File: src/rtl/brch_chkpt_tbl_pkg.sv
// Shared defaults and entry layout for the branch checkpoint table.
package brch_pkg;

  localparam int BRCH_NUM_ENT = 8;
  localparam int BRCH_DISP_W  = 4;
  localparam int BRCH_IDX_W   = 6;
  localparam int BRCH_POS_W   = 6;

  // Entry fields are sized by the package defaults; the table's IDX_W/POS_W must match.
  typedef struct packed {
    logic                  vld;
    logic [BRCH_IDX_W-1:0] idx;
    logic [BRCH_POS_W-1:0] pos;
  } brch_ent_t;

endpackage

File: src/rtl/brch_chkpt_tbl_if.sv
// Dispatch/commit/mispredict bundle for the branch checkpoint table.
// cmt_err is present only when BRCH_TBL_ERR_CHK_EN is defined.
interface brch_chkpt_tbl_if
  import brch_pkg::*;
#(
  parameter int NUM_ENT = BRCH_NUM_ENT,
  parameter int DISP_W  = BRCH_DISP_W,
  parameter int IDX_W   = BRCH_IDX_W,
  parameter int POS_W   = BRCH_POS_W
);
  localparam int CNT_W = $clog2(NUM_ENT) + 1;

  logic [DISP_W-1:0] inst_vld;
  logic [DISP_W-1:0] inst_brch;
  logic [IDX_W-1:0]  nxt_indx;
  logic [POS_W-1:0]  curr_pos;
  logic [DISP_W-1:0] pr_need_inst;
  logic              cmt_brch;
  logic [IDX_W-1:0]  cmt_brch_indx;
  logic              mis_pred;
  logic [IDX_W-1:0]  brch_mis_indx;
  logic              alloc_stall;
  logic [CNT_W-1:0]  brch_cnt;
  logic              flush;
  logic [POS_W-1:0]  flush_pos;
  logic              flush_miss;

`ifdef BRCH_TBL_ERR_CHK_EN
  logic              cmt_err;

  modport master (
    output inst_vld, inst_brch, nxt_indx, curr_pos, pr_need_inst,
    output cmt_brch, cmt_brch_indx, mis_pred, brch_mis_indx,
    input  alloc_stall, brch_cnt, flush, flush_pos, flush_miss, cmt_err
  );
  modport slave (
    input  inst_vld, inst_brch, nxt_indx, curr_pos, pr_need_inst,
    input  cmt_brch, cmt_brch_indx, mis_pred, brch_mis_indx,
    output alloc_stall, brch_cnt, flush, flush_pos, flush_miss, cmt_err
  );
`else
  modport master (
    output inst_vld, inst_brch, nxt_indx, curr_pos, pr_need_inst,
    output cmt_brch, cmt_brch_indx, mis_pred, brch_mis_indx,
    input  alloc_stall, brch_cnt, flush, flush_pos, flush_miss
  );
  modport slave (
    input  inst_vld, inst_brch, nxt_indx, curr_pos, pr_need_inst,
    input  cmt_brch, cmt_brch_indx, mis_pred, brch_mis_indx,
    output alloc_stall, brch_cnt, flush, flush_pos, flush_miss
  );
`endif

endinterface

File: src/rtl/brch_lane_pack.sv
// Per-lane ROB index, position and tail write offset for allocating branch lanes.
// Purely combinational.
module brch_lane_pack #(
  parameter int DISP_W = 4,
  parameter int IDX_W  = 6,
  parameter int POS_W  = 6,
  parameter int OFF_W  = $clog2(DISP_W + 1)
) (
  input  logic [DISP_W-1:0]             inst_vld,
  input  logic [DISP_W-1:0]             inst_brch,
  input  logic [IDX_W-1:0]              nxt_indx,
  input  logic [POS_W-1:0]              curr_pos,
  input  logic [DISP_W-1:0]             pr_need_inst,
  output logic [DISP_W-1:0][IDX_W-1:0]  lane_idx,
  output logic [DISP_W-1:0][POS_W-1:0]  lane_pos,
  output logic [DISP_W-1:0][OFF_W-1:0]  lane_off,
  output logic [DISP_W-1:0]             lane_alloc,
  output logic [OFF_W-1:0]              alloc_cnt
);

  logic [OFF_W-1:0] need_acc;
  logic [OFF_W-1:0] off_acc;

  // Running prefix counts: positions consumed and branches allocated by lower lanes.
  always_comb begin
    need_acc   = '0;
    off_acc    = '0;
    lane_idx   = '0;
    lane_pos   = '0;
    lane_off   = '0;
    lane_alloc = '0;
    for (int k = 0; k < DISP_W; k++) begin
      lane_alloc[k] = inst_vld[k] & inst_brch[k];
      lane_idx[k]   = nxt_indx + IDX_W'(k);
      lane_pos[k]   = curr_pos + POS_W'(need_acc);
      lane_off[k]   = off_acc;
      need_acc      = need_acc + OFF_W'(pr_need_inst[k]);
      off_acc       = off_acc + OFF_W'(lane_alloc[k]);
    end
    alloc_cnt = off_acc;
  end

endmodule

File: src/rtl/brch_chkpt_tbl.sv
// In-order branch checkpoint table: circular queue of {ROB idx, position} per unresolved branch.
// Latency: alloc_stall combinational; table update and flush/flush_pos/flush_miss one cycle.
// Backpressure: alloc_stall when branches exceed free slots (all-or-nothing); cmt_err with BRCH_TBL_ERR_CHK_EN.
module brch_chkpt_tbl
  import brch_pkg::*;
#(
  parameter int NUM_ENT = BRCH_NUM_ENT,
  parameter int DISP_W  = BRCH_DISP_W,
  parameter int IDX_W   = BRCH_IDX_W,
  parameter int POS_W   = BRCH_POS_W
) (
  input logic             clk,
  input logic             rst_n,
  brch_chkpt_tbl_if.slave bus
);

  localparam int PTR_W = $clog2(NUM_ENT);
  localparam int CNT_W = PTR_W + 1;
  localparam int OFF_W = $clog2(DISP_W + 1);

  logic [DISP_W-1:0][IDX_W-1:0] lane_idx;
  logic [DISP_W-1:0][POS_W-1:0] lane_pos;
  logic [DISP_W-1:0][OFF_W-1:0] lane_off;
  logic [DISP_W-1:0]            lane_alloc;
  logic [OFF_W-1:0]             alloc_cnt;

  brch_lane_pack #(
    .DISP_W (DISP_W),
    .IDX_W  (IDX_W),
    .POS_W  (POS_W),
    .OFF_W  (OFF_W)
  ) u_lane_pack (
    .inst_vld     (bus.inst_vld),
    .inst_brch    (bus.inst_brch),
    .nxt_indx     (bus.nxt_indx),
    .curr_pos     (bus.curr_pos),
    .pr_need_inst (bus.pr_need_inst),
    .lane_idx     (lane_idx),
    .lane_pos     (lane_pos),
    .lane_off     (lane_off),
    .lane_alloc   (lane_alloc),
    .alloc_cnt    (alloc_cnt)
  );

  brch_ent_t        ent_q [NUM_ENT];
  brch_ent_t        ent_d [NUM_ENT];
  logic [PTR_W-1:0] head_q, head_d;
  logic [PTR_W-1:0] tail_q, tail_d;
  logic [CNT_W-1:0] cnt_q, cnt_d;
  logic             flush_q, flush_d;
  logic             flush_miss_q, flush_miss_d;
  logic [POS_W-1:0] flush_pos_q, flush_pos_d;

  logic             do_cmt;
  logic             do_alloc;
  logic             alloc_stall;
  logic [CNT_W-1:0] free_cnt;
  logic             mis_hit;
  logic [PTR_W-1:0] hit_slot;
  logic [PTR_W-1:0] hit_age;
  logic [PTR_W-1:0] scan_slot;

  assign do_cmt      = bus.cmt_brch && (cnt_q != '0);
  assign free_cnt    = CNT_W'(NUM_ENT) - cnt_q;
  assign alloc_stall = !bus.mis_pred && (int'(alloc_cnt) > int'(free_cnt));
  assign do_alloc    = !bus.mis_pred && !alloc_stall;

  // Scan from head so the oldest duplicate index wins.
  always_comb begin
    mis_hit   = 1'b0;
    hit_slot  = '0;
    hit_age   = '0;
    scan_slot = '0;
    for (int i = 0; i < NUM_ENT; i++) begin
      scan_slot = head_q + PTR_W'(i);
      if (!mis_hit && ent_q[scan_slot].vld && (ent_q[scan_slot].idx == bus.brch_mis_indx)) begin
        mis_hit  = 1'b1;
        hit_slot = scan_slot;
        hit_age  = PTR_W'(i);
      end
    end
  end

  always_comb begin
    ent_d        = ent_q;
    head_d       = head_q;
    tail_d       = tail_q;
    cnt_d        = cnt_q;
    flush_d      = bus.mis_pred;
    flush_miss_d = bus.mis_pred && !mis_hit;
    flush_pos_d  = (bus.mis_pred && mis_hit) ? ent_q[hit_slot].pos : '0;

    if (do_cmt) begin
      ent_d[head_q].vld = 1'b0;
      head_d            = head_q + PTR_W'(1);
      cnt_d             = cnt_q - CNT_W'(1);
    end

    if (bus.mis_pred) begin
      if (mis_hit) begin
        for (int i = 0; i < NUM_ENT; i++) begin
          if (i >= int'(hit_age)) ent_d[head_q + PTR_W'(i)].vld = 1'b0;
        end
        // A hit on the head leaves the table empty, so tail must meet the new head.
        if (hit_age == '0) begin
          tail_d = head_d;
          cnt_d  = '0;
        end else begin
          tail_d = hit_slot;
          cnt_d  = CNT_W'(hit_age) - CNT_W'(do_cmt);
        end
      end
    end else if (do_alloc) begin
      for (int k = 0; k < DISP_W; k++) begin
        if (lane_alloc[k]) begin
          ent_d[tail_q + PTR_W'(lane_off[k])] = '{vld: 1'b1, idx: lane_idx[k], pos: lane_pos[k]};
        end
      end
      tail_d = tail_q + PTR_W'(alloc_cnt);
      cnt_d  = cnt_d + CNT_W'(alloc_cnt);
    end
  end

  always_ff @(posedge clk) begin
    if (!rst_n) begin
      for (int i = 0; i < NUM_ENT; i++) ent_q[i] <= '0;
      head_q       <= '0;
      tail_q       <= '0;
      cnt_q        <= '0;
      flush_q      <= 1'b0;
      flush_miss_q <= 1'b0;
      flush_pos_q  <= '0;
    end else begin
      ent_q        <= ent_d;
      head_q       <= head_d;
      tail_q       <= tail_d;
      cnt_q        <= cnt_d;
      flush_q      <= flush_d;
      flush_miss_q <= flush_miss_d;
      flush_pos_q  <= flush_pos_d;
    end
  end

  assign bus.alloc_stall = alloc_stall;
  assign bus.brch_cnt    = cnt_q;
  assign bus.flush       = flush_q;
  assign bus.flush_pos   = flush_pos_q;
  assign bus.flush_miss  = flush_miss_q;

`ifdef BRCH_TBL_ERR_CHK_EN
  logic cmt_err_q, cmt_err_d;

  always_comb begin
    cmt_err_d = bus.cmt_brch && ((cnt_q == '0) || (ent_q[head_q].idx != bus.cmt_brch_indx));
  end

  always_ff @(posedge clk) begin
    if (!rst_n) cmt_err_q <= 1'b0;
    else        cmt_err_q <= cmt_err_d;
  end

  assign bus.cmt_err = cmt_err_q;
`else
  logic cmt_idx_unused;
  assign cmt_idx_unused = ^bus.cmt_brch_indx;
`endif

endmodule

File: src/flat_wrapper.sv
// flat-port wrapper written by rule: the top's interface ports become plain ports
module brch_chkpt_tbl_flat import brch_pkg::*;
#(
  parameter int NUM_ENT = BRCH_NUM_ENT,
  parameter int DISP_W  = BRCH_DISP_W,
  parameter int IDX_W   = BRCH_IDX_W,
  parameter int POS_W   = BRCH_POS_W
)
  (clk, rst_n, bus_inst_vld, bus_inst_brch, bus_nxt_indx, bus_curr_pos, bus_pr_need_inst, bus_cmt_brch, bus_cmt_brch_indx, bus_mis_pred, bus_brch_mis_indx, bus_alloc_stall, bus_brch_cnt, bus_flush, bus_flush_pos, bus_flush_miss);
  brch_chkpt_tbl_if #(.NUM_ENT(NUM_ENT), .DISP_W(DISP_W), .IDX_W(IDX_W), .POS_W(POS_W)) bus_i ();
  input logic clk;
  input logic rst_n;
  input wire logic [$bits(bus_i.inst_vld)-1:0] bus_inst_vld;
  input wire logic [$bits(bus_i.inst_brch)-1:0] bus_inst_brch;
  input wire logic [$bits(bus_i.nxt_indx)-1:0] bus_nxt_indx;
  input wire logic [$bits(bus_i.curr_pos)-1:0] bus_curr_pos;
  input wire logic [$bits(bus_i.pr_need_inst)-1:0] bus_pr_need_inst;
  input wire logic [$bits(bus_i.cmt_brch)-1:0] bus_cmt_brch;
  input wire logic [$bits(bus_i.cmt_brch_indx)-1:0] bus_cmt_brch_indx;
  input wire logic [$bits(bus_i.mis_pred)-1:0] bus_mis_pred;
  input wire logic [$bits(bus_i.brch_mis_indx)-1:0] bus_brch_mis_indx;
  output wire logic [$bits(bus_i.alloc_stall)-1:0] bus_alloc_stall;
  output wire logic [$bits(bus_i.brch_cnt)-1:0] bus_brch_cnt;
  output wire logic [$bits(bus_i.flush)-1:0] bus_flush;
  output wire logic [$bits(bus_i.flush_pos)-1:0] bus_flush_pos;
  output wire logic [$bits(bus_i.flush_miss)-1:0] bus_flush_miss;
  assign bus_i.inst_vld = bus_inst_vld;
  assign bus_i.inst_brch = bus_inst_brch;
  assign bus_i.nxt_indx = bus_nxt_indx;
  assign bus_i.curr_pos = bus_curr_pos;
  assign bus_i.pr_need_inst = bus_pr_need_inst;
  assign bus_i.cmt_brch = bus_cmt_brch;
  assign bus_i.cmt_brch_indx = bus_cmt_brch_indx;
  assign bus_i.mis_pred = bus_mis_pred;
  assign bus_i.brch_mis_indx = bus_brch_mis_indx;
  assign bus_alloc_stall = bus_i.alloc_stall;
  assign bus_brch_cnt = bus_i.brch_cnt;
  assign bus_flush = bus_i.flush;
  assign bus_flush_pos = bus_i.flush_pos;
  assign bus_flush_miss = bus_i.flush_miss;
  brch_chkpt_tbl #(.NUM_ENT(NUM_ENT), .DISP_W(DISP_W), .IDX_W(IDX_W), .POS_W(POS_W)) u_core (.clk(clk), .rst_n(rst_n), .bus(bus_i));
endmodule
File: config.mk
export PLATFORM = asap7
export DESIGN_NAME = brch_chkpt_tbl_flat
export DESIGN_NICKNAME = d
export VERILOG_FILES = /design/src/rtl/brch_chkpt_tbl_pkg.sv /design/src/rtl/brch_chkpt_tbl_if.sv /design/src/rtl/brch_lane_pack.sv /design/src/rtl/brch_chkpt_tbl.sv /design/src/flat_wrapper.sv
export SDC_FILE = /design/constraint.sdc
export NUM_CORES = 1
export LEC_CHECK = 0
export BUFFER_PORTS_ARGS = -buffer_cell BUFx2_ASAP7_75t_R
export CAP_MARGIN = 30
export CORE_MARGIN = 1.5
export CORE_UTILIZATION = 50
export CORNER = BC
export CTS_CLUSTER_DIAMETER = 30
export DETAILED_ROUTE_END_ITERATION = 8
export PLACE_DENSITY_LB_ADDON = 0.12
export SETUP_SLACK_MARGIN = 40.0
export SYNTH_ARGS = -nofsm -noshare
export SYNTH_HDL_FRONTEND = slang
export SYNTH_SLANG_ARGS = --single-unit
File: constraint.sdc
# times in ps, capacitances in fF
create_clock -name clk -period 448 [get_ports clk]
set_input_delay 89.6 -clock clk [delete_from_list [all_inputs] [get_ports clk]]
set_output_delay 89.6 -clock clk [all_outputs]
set_load 3 [all_outputs]
==> impl_metrics.py, run 1 <==
metrics = {
    "drt": {
        "wl_per_cell_um": 3.425,
        "ant_nets": 0,
        "wirelength_mm": 8.528,
        "route.m3.wl_mm": 4.193,
        "wl_m2_mm": 2.797,
        "via_per_inst": 9.483,
        "drc": 0,
        "num_vias": 23610,
        "drt-pass1-iter-count": 4,
        "drtIter0Drc": 680,
        "wl_m4_mm": 1.196,
    },
    "synth": {
        "async_flop_share": 0,
        "synth-warning-count": 1,
        "syn_area_per_cell_sq_um": 0.1112,
        "ys.flop_type": "DFFHQNx1",
        "ys_seq_area_frac": 0.1454,
        "syn_nets": 2248,
        "ys_ff_latch": 122,
        "ys_types": 50,
        "syn_area_sq_um": 244.7,
        "syn-instance-count": 2200,
    },
    "floorplan": {
        "initial_utilization": 0.5065,
        "fp.dieW_um": 25.12,
        "die_area_sq_um": 631.0,
        "die_height_um": 25.12,
        "coreArea_sq_um": 483.0,
        "pin_count": 53,
        "rows": 81,
    },
    "pwr": {
        "p_total_w": 0.004126,
        "vdd_drop_max_mv": 7.327,
        "power_density_nw_per_um2": 14940,
        "leakagePower_nw": 209.3,
    },
    "hold_path": {
        "hold_path_depth": 1,
        "hp-class": "flop to flop",
    },
    "timing": {
        "post-route-worst-setup-slack_ps": -0.3879,
        "max_freq_mhz": 2230,
        "setup_viol": 1,
        "slew_viol_final": 0,
        "finClkSkew_ps": 6.881,
        "min_period_ps": 448.4,
        "finalSetupTns_ps": -0.3879,
        "worstMarginPinSlew_ps": 208.5,
        "rsz0062_at_grt": "yes",
        "hold_viol_final": 0,
        "fin_crit_sh": 1.001,
        "slew_headroom": 0.3483,
    },
    "place": {
        "dp_cells": 2411,
        "port_buffers": 45,
        "place_hpwl_mm": 6.133,
        "place_congestion": 0.6480,
        "place_area_sq_um": 258.2,
    },
    "grt": {
        "grt_max_degree": 81,
        "grt_usage": 0.1523,
        "grt_pass1_vias": 19710,
        "gr-total-overflow": 0,
        "grt_pass1_wl_mm": 11.86,
    },
    "critical_path": {
        "crit_arrival_ps": 499,
        "r2r_slack_ps": -0.4,
        "critical_path.max_stage_delay_ps": 59,
        "cp_top_family": "simple AND/OR/NAND/NOR gates",
        "cp_max_fo": 10,
        "worst_ep_required_time_ps": 499,
        "path_class": "flop to flop",
        "critPathLaunchType": "flop",
        "crit_slowest_cell": "DFFHQNx3",
        "cp.depth": 19,
        "crit_buf_inv": 6,
        "worstRegToRegCells": 19,
        "end_kind": "flop",
        "cp_cell_sequence": "BUFx6f, BUFx3, OAI21x1, BUFx3, AND2x4, BUFx3, AOI211x1, OR3x1, AND5x2, AND2x4, OR4x1, BUFx3, OA211x2, NAND2x2, NAND2x2, BUFx6f, AO221x1, OA211x2, AOI211x1",
        "crit_top_cell": "BUFx3",
    },
    "clock_network": {
        "cts.sinks": 122,
        "h-tree-depth": 4,
        "cts_tree": "built",
        "cts_buffer_depth": 2,
        "clk_pin_slew_ps": 11,
        "hold_buffers": 0,
        "cts_root_buffer": "BUFx8",
        "clk_latency_ps": 66,
        "cts_buffers": 17,
    },
    "final_layout": {
        "final_cell_mix": "OA211x2 (359), NAND2x1 (245), AO21x1 (203), BUFx3 (190), INVx1 (167)",
        "multi_input_area_sq_um": 188.5,
        "seqCellArea_sq_um": 35.62,
        "final_common_cell": "OA211x2",
        "fin_cells": 2490,
        "final_nets": 2363,
        "drive_gt1_frac": 0.4721,
        "fillCellCount": 2695,
        "fin_util": 0.5718,
        "area_growth_pct": 12.89,
        "fin_area_sq_um": 276.2,
        "antenna_cells": 0,
    },
    "run": {
        "cap_viol_max_count": 0,
    },
    "outcome": {
        "status": "complete, but fails checks",
        "violations": "negative setup slack",
    },
}
flip-flops by register name, summed over array words and instances, names as in the netlist:
signal / cells
u_core.head_q: 3
u_core.bus.flush_pos: 6
u_core.bus.brch_cnt: 4
u_core.tail_q: 3
u_core.bus.flush_miss: 1
u_core.ent_q: 104
u_core.bus.flush: 1
worst paths after layout:
kind,start,end
worst max-delay path,u_core.head_q[1],u_core.bus.flush_pos[1]
worst min-delay path,u_core.ent_q[42],u_core.ent_q[42]
worst max register to register,u_core.head_q[1],u_core.bus.flush_pos[1]
worst min register to register,u_core.ent_q[42],u_core.ent_q[42]
stage by stage:
step                hold slack [ps]  worst slack [ps]
floorplan                     40.33            -9.247
global placement              42.01            -20.27
detailed placement            42.23            -26.65
CTS                           42.59             11.66
global route                  44.59            -6.832
finish                        42.32           -0.3879
layout make-up:
class	count	share of cell area
clock buffers	25	0.02967
clock inverters	7	0.005173
inverters	179	0.02930
multi-input cells	1700	0.6825
flip-flops and latches	122	0.1290
well taps	162	0.01710
repair buffers	295	0.1073
per-layer routing:
metal | track usage | vias up | share of wire
M1 | - | 8296 | -
M2 | 0.3311 | 12810 | 0.33
M3 | 0.3167 | 2197 | 0.49
M4 | 0.05102 | 295 | 0.14
M5 | 0.03957 | 17 | 0.037
M6 | 0.0005722 | 2 | 0.0018
M7 | 0.001404 | - | 0.00094
what timing repair did:
item                                    CTS  global route
gates cloned                              7             5
endpoints found under the setup margin   22            22
pin swaps                                10            30
setup buffers                            14            21
resized for setup                        39            43
power by group:
part | internal (W) | switching, W | total [W]
clock network | 0.000550 | 0.000248 | 0.000798
logic | 0.00141 | 0.00137 | 0.00278
registers | 0.000487 | 0.0000619 | 0.000549
total | 0.00245 | 0.00168 | 0.00413
worst register-to-register path, delay by kind of cell (launching register included):
kind                   cells  stage delay, ps
buffers and inverters      6             114
AOI/OAI and AO/OA          6             118
and+or+nand+nor            7             145
DFF                        1              59
kinds of logic (layout without fill, tap and decap cells):
kind of cell,after synthesis,after routing,share of synthesized area
adder cells (fa/ha/maj),9,9,0.007211
XOR/XNOR,61,63,0.04005
AO/OA/AOI/OAI,897,897,0.4364
AND/OR/NAND/NOR,731,731,0.2737
flip-flops,122,122,0.1454
buffers and inverters,380,506,0.09725
Yosys cell counts, types with 27 or more instances:
library cell	number	area, sq um
AOI21x1	34	3.966
OA211x2	359	41.87
BUFx2	168	12.25
AO221x1	27	3.937
NAND2x1	258	22.57
AND2x2	130	11.37
NOR2x1	56	4.899
AND3x1	89	7.786
XNOR2x2	45	7.217
AO21x1	204	17.85
AOI211x1	56	9.798
DFFHQNx1	122	35.58
OR3x1	93	8.136
INVx1	175	7.655
OA21x2	91	9.287
No activity file was read; power rests on OpenSTA's default activity.
==> inputs of run 2 (changes only) <==
--- a/config.mk
+++ b/config.mk
@@ -7,8 +7,10 @@
 export LEC_CHECK = 0
 export BUFFER_PORTS_ARGS = -buffer_cell BUFx2_ASAP7_75t_R
 export CAP_MARGIN = 30
+export CELL_PAD_IN_SITES_DETAIL_PLACEMENT = 0
+export CELL_PAD_IN_SITES_GLOBAL_PLACEMENT = 2
 export CORE_MARGIN = 1.5
-export CORE_UTILIZATION = 50
+export CORE_UTILIZATION = 37
 export CORNER = BC
 export CTS_CLUSTER_DIAMETER = 30
 export DETAILED_ROUTE_END_ITERATION = 8
==> constraint.sdc (replaced) <==
# times in ps, capacitances in fF
create_clock -name clk -period 448 [get_ports clk]
set_input_delay 0 -clock clk [delete_from_list [all_inputs] [get_ports clk]]
set_output_delay 0 -clock clk [all_outputs]
set_load 3 [all_outputs]
==> run 2 against run 1 <==
Compared with the run above: the flow now finishes without violations; global-route usage down 1.9 points; total power down 6.1%; sequential share of layout area up 0.37 points; cell count up 0.76%; clock skew up 11 ps; clock power down 18%; register-to-register slack better by 9.6 ps; first-iteration DRC count down 1.0%.
==> impl_metrics.py, run 2 (synthesis gave the netlist of run 1 again) <==
metrics = {
    "critical_path": {
        "crit_buf_inv": 4,
        "critPathLaunchType": "flop",
        "crit_slowest_cell": "DFFHQNx3",
        "worstRegToRegCells": 17,
        "end_kind": "flop",
        "rr_startpoint": "u_core.head_q[1]",
        "worst_ep_required_time_ps": 496,
        "cp_top_family": "simple AND/OR/NAND/NOR gates",
        "cp_max_fo": 12,
        "cp_cell_sequence": "BUFx12f, BUFx12f, NAND2x1, OA211x2, OA211x2, OR4x1, AND5x2, AND2x4, OR4x1, OR3x2, BUFx6f, AND2x2, BUFx6f, OA21x2, AO221x1, AO221x1, AOI21x1",
        "r2r-end": "u_core.ent_q[25]",
        "path_class": "flop to flop",
        "crit_arrival_ps": 487,
        "critical_path.max_stage_delay_ps": 55,
        "r2r_slack_ps": 9,
    },
    "final_layout": {
        "final_cell_mix": "OA211x2 (359), NAND2x1 (255), AO21x1 (203), INVx1 (174), BUFx3 (131)",
        "multi_input_area_sq_um": 186.8,
        "final_nets": 2310,
        "largest_reg_flops": 104,
        "area_growth_pct": 9.719,
        "seqCellArea_sq_um": 35.62,
        "fillCellCount": 3546,
        "regMostFlops": "u_core.ent_q",
        "final_common_cell": "OA211x2",
        "drive_gt1_frac": 0.4509,
        "antenna_cells": 0,
    },
    "drt": {
        "drc": 0,
        "wl_per_cell_um": 3.824,
        "ant_nets": 0,
        "drtIter0Drc": 673,
        "drt-pass1-iter-count": 4,
        "num_vias": 23310,
        "route.m3.wl_mm": 4.780,
        "via_per_inst": 9.289,
        "wirelength_mm": 9.594,
        "wl_m2_mm": 3.681,
        "wl_m4_um": 943,
    },
    "grt": {
        "gr-total-overflow": 0,
        "grt_pass1_wl_mm": 13.10,
        "grt_max_degree": 48,
        "grt_pass1_vias": 19260,
        "grt_usage": 0.1332,
    },
    "place": {
        "place_hpwl_mm": 7.049,
        "port_buffers": 45,
        "place_congestion": 0.6311,
    },
    "timing": {
        "hold_viol_final": 0,
        "min_period_ps": 438.8,
        "rsz0062_at_grt": "yes",
        "setup_viol": 0,
        "slew_headroom": 0.3724,
        "max_freq_mhz": 2279,
        "hold_slack_ps": 2.106,
        "fin_crit_sh": 0.9795,
        "worstMarginPinSlew_ps": 200.8,
        "slew_viol_final": 0,
        "finClkSkew_ps": 17.99,
        "finalSetupTns_ps": 0,
    },
    "hold_path": {
        "worstHoldStart": "bus_curr_pos[0]",
        "hp-class": "primary input to flop",
        "hold_path_depth": 5,
        "hold_end": "u_core.ent_q[65]",
    },
    "pwr": {
        "p_sw_frac": 0.4194,
        "pwr-share-comb": 0.687,
        "leakagePower_nw": 198.7,
        "intPower_w": 0.002249,
        "vdd_drop_max_mv": 4.151,
        "power_frac_seq": 0.144,
        "power_density_nw_per_um2": 14430,
        "p_clk_frac": 0.168,
        "switchingPower_w": 0.001625,
    },
    "outcome": {
        "status": "finished clean",
    },
    "clock_network": {
        "cts_buffers": 17,
        "clk_pin_slew_ps": 11,
        "h-tree-depth": 4,
        "cts_root_buffer": "BUFx8",
        "cts_buffer_depth": 2,
        "clk_latency_ps": 76,
        "cts_tree": "built",
        "cts.sinks": 122,
    },
    "run": {
        "cap_viol_max_count": 0,
    },
    "floorplan": {
        "die_height_um": 28.72,
        "fp.dieW_um": 28.72,
        "die_area_sq_um": 824.6,
        "rows": 94,
        "pin_count": 53,
        "coreArea_sq_um": 651.0,
        "initial_utilization": 0.3758,
    },
}
[run 2: changes by cell type in the layout (fill, tap and decap cells not counted), moves of 3 or more]
cell     delta
INVx1       +7
BUFx3      -59
INVx2       -3
BUFx4f      +3
AND2x4      -7
NAND2x2    -10
BUFx24      -4
BUFx2      +19
BUFx4       +3
AND2x2      +7
BUFx6f     -14
NAND2x1    +10
[run 2: layer usage]
layer,GRT usage,vias to the layer above,part of all wire
M1,-,8186,-
M2,0.3082,13210,0.38
M3,0.2773,1761,0.50
M4,0.03530,147,0.098
M5,0.02320,2,0.020
M6,0,0,0
M7,0,-,0
[run 2: area by class of cell]
class,instances,share of cell area
multi-input combinational,1698,0.6960
sequential,122,0.1327
timing repair buffer,244,0.08983
inverter,179,0.02965
tap,236,0.02564
clock buffer,22,0.02357
clock inverter,8,0.002607
[run 2: worst max path at each step]
| stage | slack, ps | to | start | depth (start not counted) |
|---|---|---|---|---|
| 2_1_floorplan | 40 | u_core.bus.flush_pos[2] | u_core.head_q[1] | 17 |
| 3_3_place_gp | 7 | u_core.bus.flush_pos[0] | u_core.head_q[1] | 17 |
| 3_5_place_dp | 4 | u_core.bus.flush_pos[0] | u_core.head_q[1] | 17 |
| 4_1_cts | 15 | u_core.bus.flush_pos[3] | u_core.head_q[1] | 18 |
| 5_1_grt | 4 | u_core.ent_q[25] | u_core.head_q[1] | 17 |
| 6_report | 9 | u_core.ent_q[25] | u_core.head_q[1] | 17 |
[run 2: per-stage QoR]
stage          total power [W]  area [sq um]  setup WS, ps  cells  utilization
6_report              0.003874         268.4         9.177   2509       0.4124
3_3_place_gp          0.003042         252.6         6.744   2415       0.3881
4_1_cts               0.003786         265.0         15.40   2482       0.4071
5_1_grt               0.003977         268.4         4.341   2509       0.4124
2_1_floorplan         0.002676         244.9         40.07   2200            -
3_5_place_dp          0.003045         252.6         3.859   2415       0.3881
[run 2: tightest hold or removal path, cell delays in order]
cell	delay, ps
BUFx2	20
AO221x1	19
OA211x2	16
AO21x1	10
OA21x2	14
[run 2: power groups by stage]
| stage | clock network [W] | registers, W | logic [W] |
|---|---|---|---|
| global placement | 0 | 0.000571 | 0.00247 |
| finish | 0.000652 | 0.000560 | 0.00266 |
| CTS | 0.000651 | 0.000559 | 0.00258 |
| detailed placement | 0 | 0.000571 | 0.00247 |
| global route | 0.000672 | 0.000562 | 0.00274 |
| floorplan | 0 | 0.000542 | 0.00213 |
[run 2: what timing repair did]
item / 4_1_cts / 5_1_grt
gates resized for setup: 38 / 18
gates cloned: 2 / 4
endpoints found under the hold margin: 20 / 4
hold buffers: 10 / 6
pin swaps: 16 / 19
setup endpoints to repair: 20 / 22
setup buffers: 25 / 17
==> inputs of run 3 (changes only) <==
--- a/config.mk
+++ b/config.mk
@@ -10,7 +10,7 @@
 export CELL_PAD_IN_SITES_DETAIL_PLACEMENT = 0
 export CELL_PAD_IN_SITES_GLOBAL_PLACEMENT = 2
 export CORE_MARGIN = 1.5
-export CORE_UTILIZATION = 37
+export CORE_UTILIZATION = 44
 export CORNER = BC
 export CTS_CLUSTER_DIAMETER = 30
 export DETAILED_ROUTE_END_ITERATION = 8
==> constraint.sdc (replaced) <==
# times in ps, capacitances in fF
create_clock -name clk -period 557 [get_ports clk]
set_input_delay 0 -clock clk [delete_from_list [all_inputs] [get_ports clk]]
set_output_delay 0 -clock clk [all_outputs]
set_load 3 [all_outputs]
==> run 3 against run 2 <==
Compared with the run above: sequential cell count unchanged; combinational power down 29%; global-route usage up 0.66 points; sequential power down 18%; register-to-register slack better by 45 ps; final area down 6.8%; largest power group unchanged.
==> impl_metrics.py, run 3 (synthesis gave the netlist of run 1 again) <==
metrics = {
    "critical_path": {
        "rr_startpoint": "u_core.head_q[0]",
        "worstRegToRegCells": 15,
        "r2r-end": "u_core.bus.flush_pos[5]",
        "worst_ep_required_time_ps": 610,
        "cp_max_fo": 30,
        "r2r_slack_ps": 54,
        "end_kind": "flop",
        "critPathLaunchType": "flop",
        "path_class": "flop to flop",
        "crit_arrival_ps": 556,
    },
    "timing": {
        "post-route-worst-setup-slack_ps": 53.92,
        "finClkSkew_ps": 7.241,
        "fin_crit_sh": 0.9032,
        "min_period_ps": 503.1,
        "hold_viol_final": 0,
        "slew_viol_final": 0,
        "slew_headroom": 0.3556,
        "max_freq_mhz": 1988,
        "rsz0062_at_grt": "no",
        "setup_viol": 0,
        "hold_slack_ps": 3.676,
        "finalSetupTns_ps": 0,
        "worstMarginPinSlew_ps": 206.2,
    },
    "drt": {
        "drtIter0Drc": 615,
        "ant_nets": 0,
        "wl_m2_mm": 3.246,
        "wirelength_mm": 8.550,
        "num_vias": 22470,
        "wl_m4_mm": 1.084,
        "via_per_inst": 9.805,
        "wl_per_cell_um": 3.730,
        "drc": 0,
        "drt-pass1-iter-count": 4,
        "route.m3.wl_mm": 3.963,
    },
    "hold_path": {
        "hp-class": "primary input to flop",
        "worstHoldStart": "bus_mis_pred",
        "hold_path_depth": 4,
        "hold_end": "u_core.ent_q[64]",
    },
    "run": {
        "cap_viol_max_count": 0,
    },
    "clock_network": {
        "clk_latency_ps": 64,
        "clk_pin_slew_ps": 10,
        "cts_tree": "built",
        "cts_buffer_depth": 2,
        "h-tree-depth": 4,
        "cts.sinks": 122,
        "cts_root_buffer": "BUFx8",
        "cts_buffers": 17,
    },
    "final_layout": {
        "drive_gt1_frac": 0.4042,
        "final_nets": 2155,
        "final_cell_mix": "OA211x2 (359), NAND2x1 (257), AO21x1 (204), INVx1 (175), AND2x2 (130)",
        "largest_reg_flops": 104,
        "final_common_cell": "OA211x2",
        "area_growth_pct": 2.241,
        "seqCellArea_sq_um": 35.62,
        "fillCellCount": 2899,
        "regMostFlops": "u_core.ent_q",
        "multi_input_area_sq_um": 185.5,
        "antenna_cells": 0,
    },
    "floorplan": {
        "initial_utilization": 0.4475,
        "pin_count": 53,
        "fp.dieW_um": 26.58,
        "rows": 86,
        "die_area_sq_um": 706.5,
        "coreArea_sq_um": 546.7,
        "die_height_um": 26.58,
    },
    "grt": {
        "gr-total-overflow": 0,
        "grt_max_degree": 78,
        "grt_pass1_vias": 18450,
        "grt_usage": 0.1399,
        "grt_pass1_wl_mm": 11.88,
    },
    "pwr": {
        "leakagePower_nw": 176.6,
        "power_density_nw_per_um2": 11860,
        "vdd_drop_max_mv": 3.393,
    },
    "place": {
        "place_ws_ps": 53.94,
        "port_buffers": 45,
        "place_hpwl_mm": 6.081,
        "place_congestion": 0.6282,
    },
    "outcome": {
        "status": "finished clean",
    },
}
## run 3: changes by cell type in the layout (fill, tap and decap cells not counted), moves of 5 or more
cell	before	now
BUFx3	131	23
BUFx4f	7	1
BUFx12f	7	0
AND2x4	7	2
BUFx6f	37	10
AND2x2	125	130
## run 3: area by class of cell
| cell class | count | share of cell area |
|---|---|---|
| clock inverters | 7 | 0.002739 |
| multi-input cells | 1698 | 0.7414 |
| repair buffers | 89 | 0.03019 |
| flip-flops and latches | 122 | 0.1424 |
| inverters | 179 | 0.03159 |
| well taps | 172 | 0.02005 |
| clock buffers | 25 | 0.03165 |
## run 3: worst max-delay path by stage
stage | depth (start not counted) | from | end
after global routing | 16 | u_core.head_q[0] | u_core.bus.flush_pos[3]
final | 15 | u_core.head_q[0] | u_core.bus.flush_pos[5]
after global placement | 15 | u_core.head_q[1] | u_core.bus.flush_pos[2]
after detailed placement | 15 | u_core.head_q[1] | u_core.bus.flush_pos[2]
after floorplan | 17 | u_core.head_q[1] | u_core.bus.flush_pos[0]
after CTS | 15 | u_core.head_q[1] | u_core.bus.flush_pos[3]
## run 3: routing by layer
| layer | vias to the layer above | global-route usage | share of wire |
|---|---|---|---|
| M1 | 7879 | - | - |
| M2 | 12620 | 0.3293 | 0.38 |
| M3 | 1795 | 0.2690 | 0.46 |
| M4 | 176 | 0.05118 | 0.13 |
| M5 | 2 | 0.03124 | 0.030 |
| M6 | 0 | 0 | 0.00012 |
| M7 | - | 0 | 0 |
## run 3: critical path: stages (launching register included)
cell and delay (ps):
DFFHQNx2 48, BUFx6f 24, NAND2x2 26, XNOR2x2 45, OA211x2 47, AO21x1 17, OR5x1 36, OR4x1 34
AND3x2 22, AO21x1 23, OR3x1 33, BUFx3 29, AND2x2 31, NAND2x1 14, AO31x2 17, AO22x1 22
## run 3: stage by stage
stage | area (sq um) | std cells | utilization | power [W]
after floorplan | 244.7 | 2200 | - | 0.002150
after global placement | 240.5 | 2248 | 0.4400 | 0.002320
after detailed placement | 240.5 | 2248 | 0.4400 | 0.002325
final | 250.1 | 2292 | 0.4576 | 0.002968
after CTS | 249.9 | 2291 | 0.4572 | 0.002944
after global routing | 250.1 | 2292 | 0.4576 | 0.003046
## run 3: repair_timing
action,4_1_cts,5_1_grt
hold buffers,11,0
setup buffers,0,1
setup endpoints to repair,0,2
endpoints found under the hold margin,21,0
resized for setup,0,2
## run 3: where the power goes
group          leakage, nW  internal (W)  total [W]  switching, W
registers             19.9      0.000392   0.000457     0.0000645
clock network         8.55      0.000423   0.000617      0.000194
logic                  148      0.000907    0.00189      0.000988
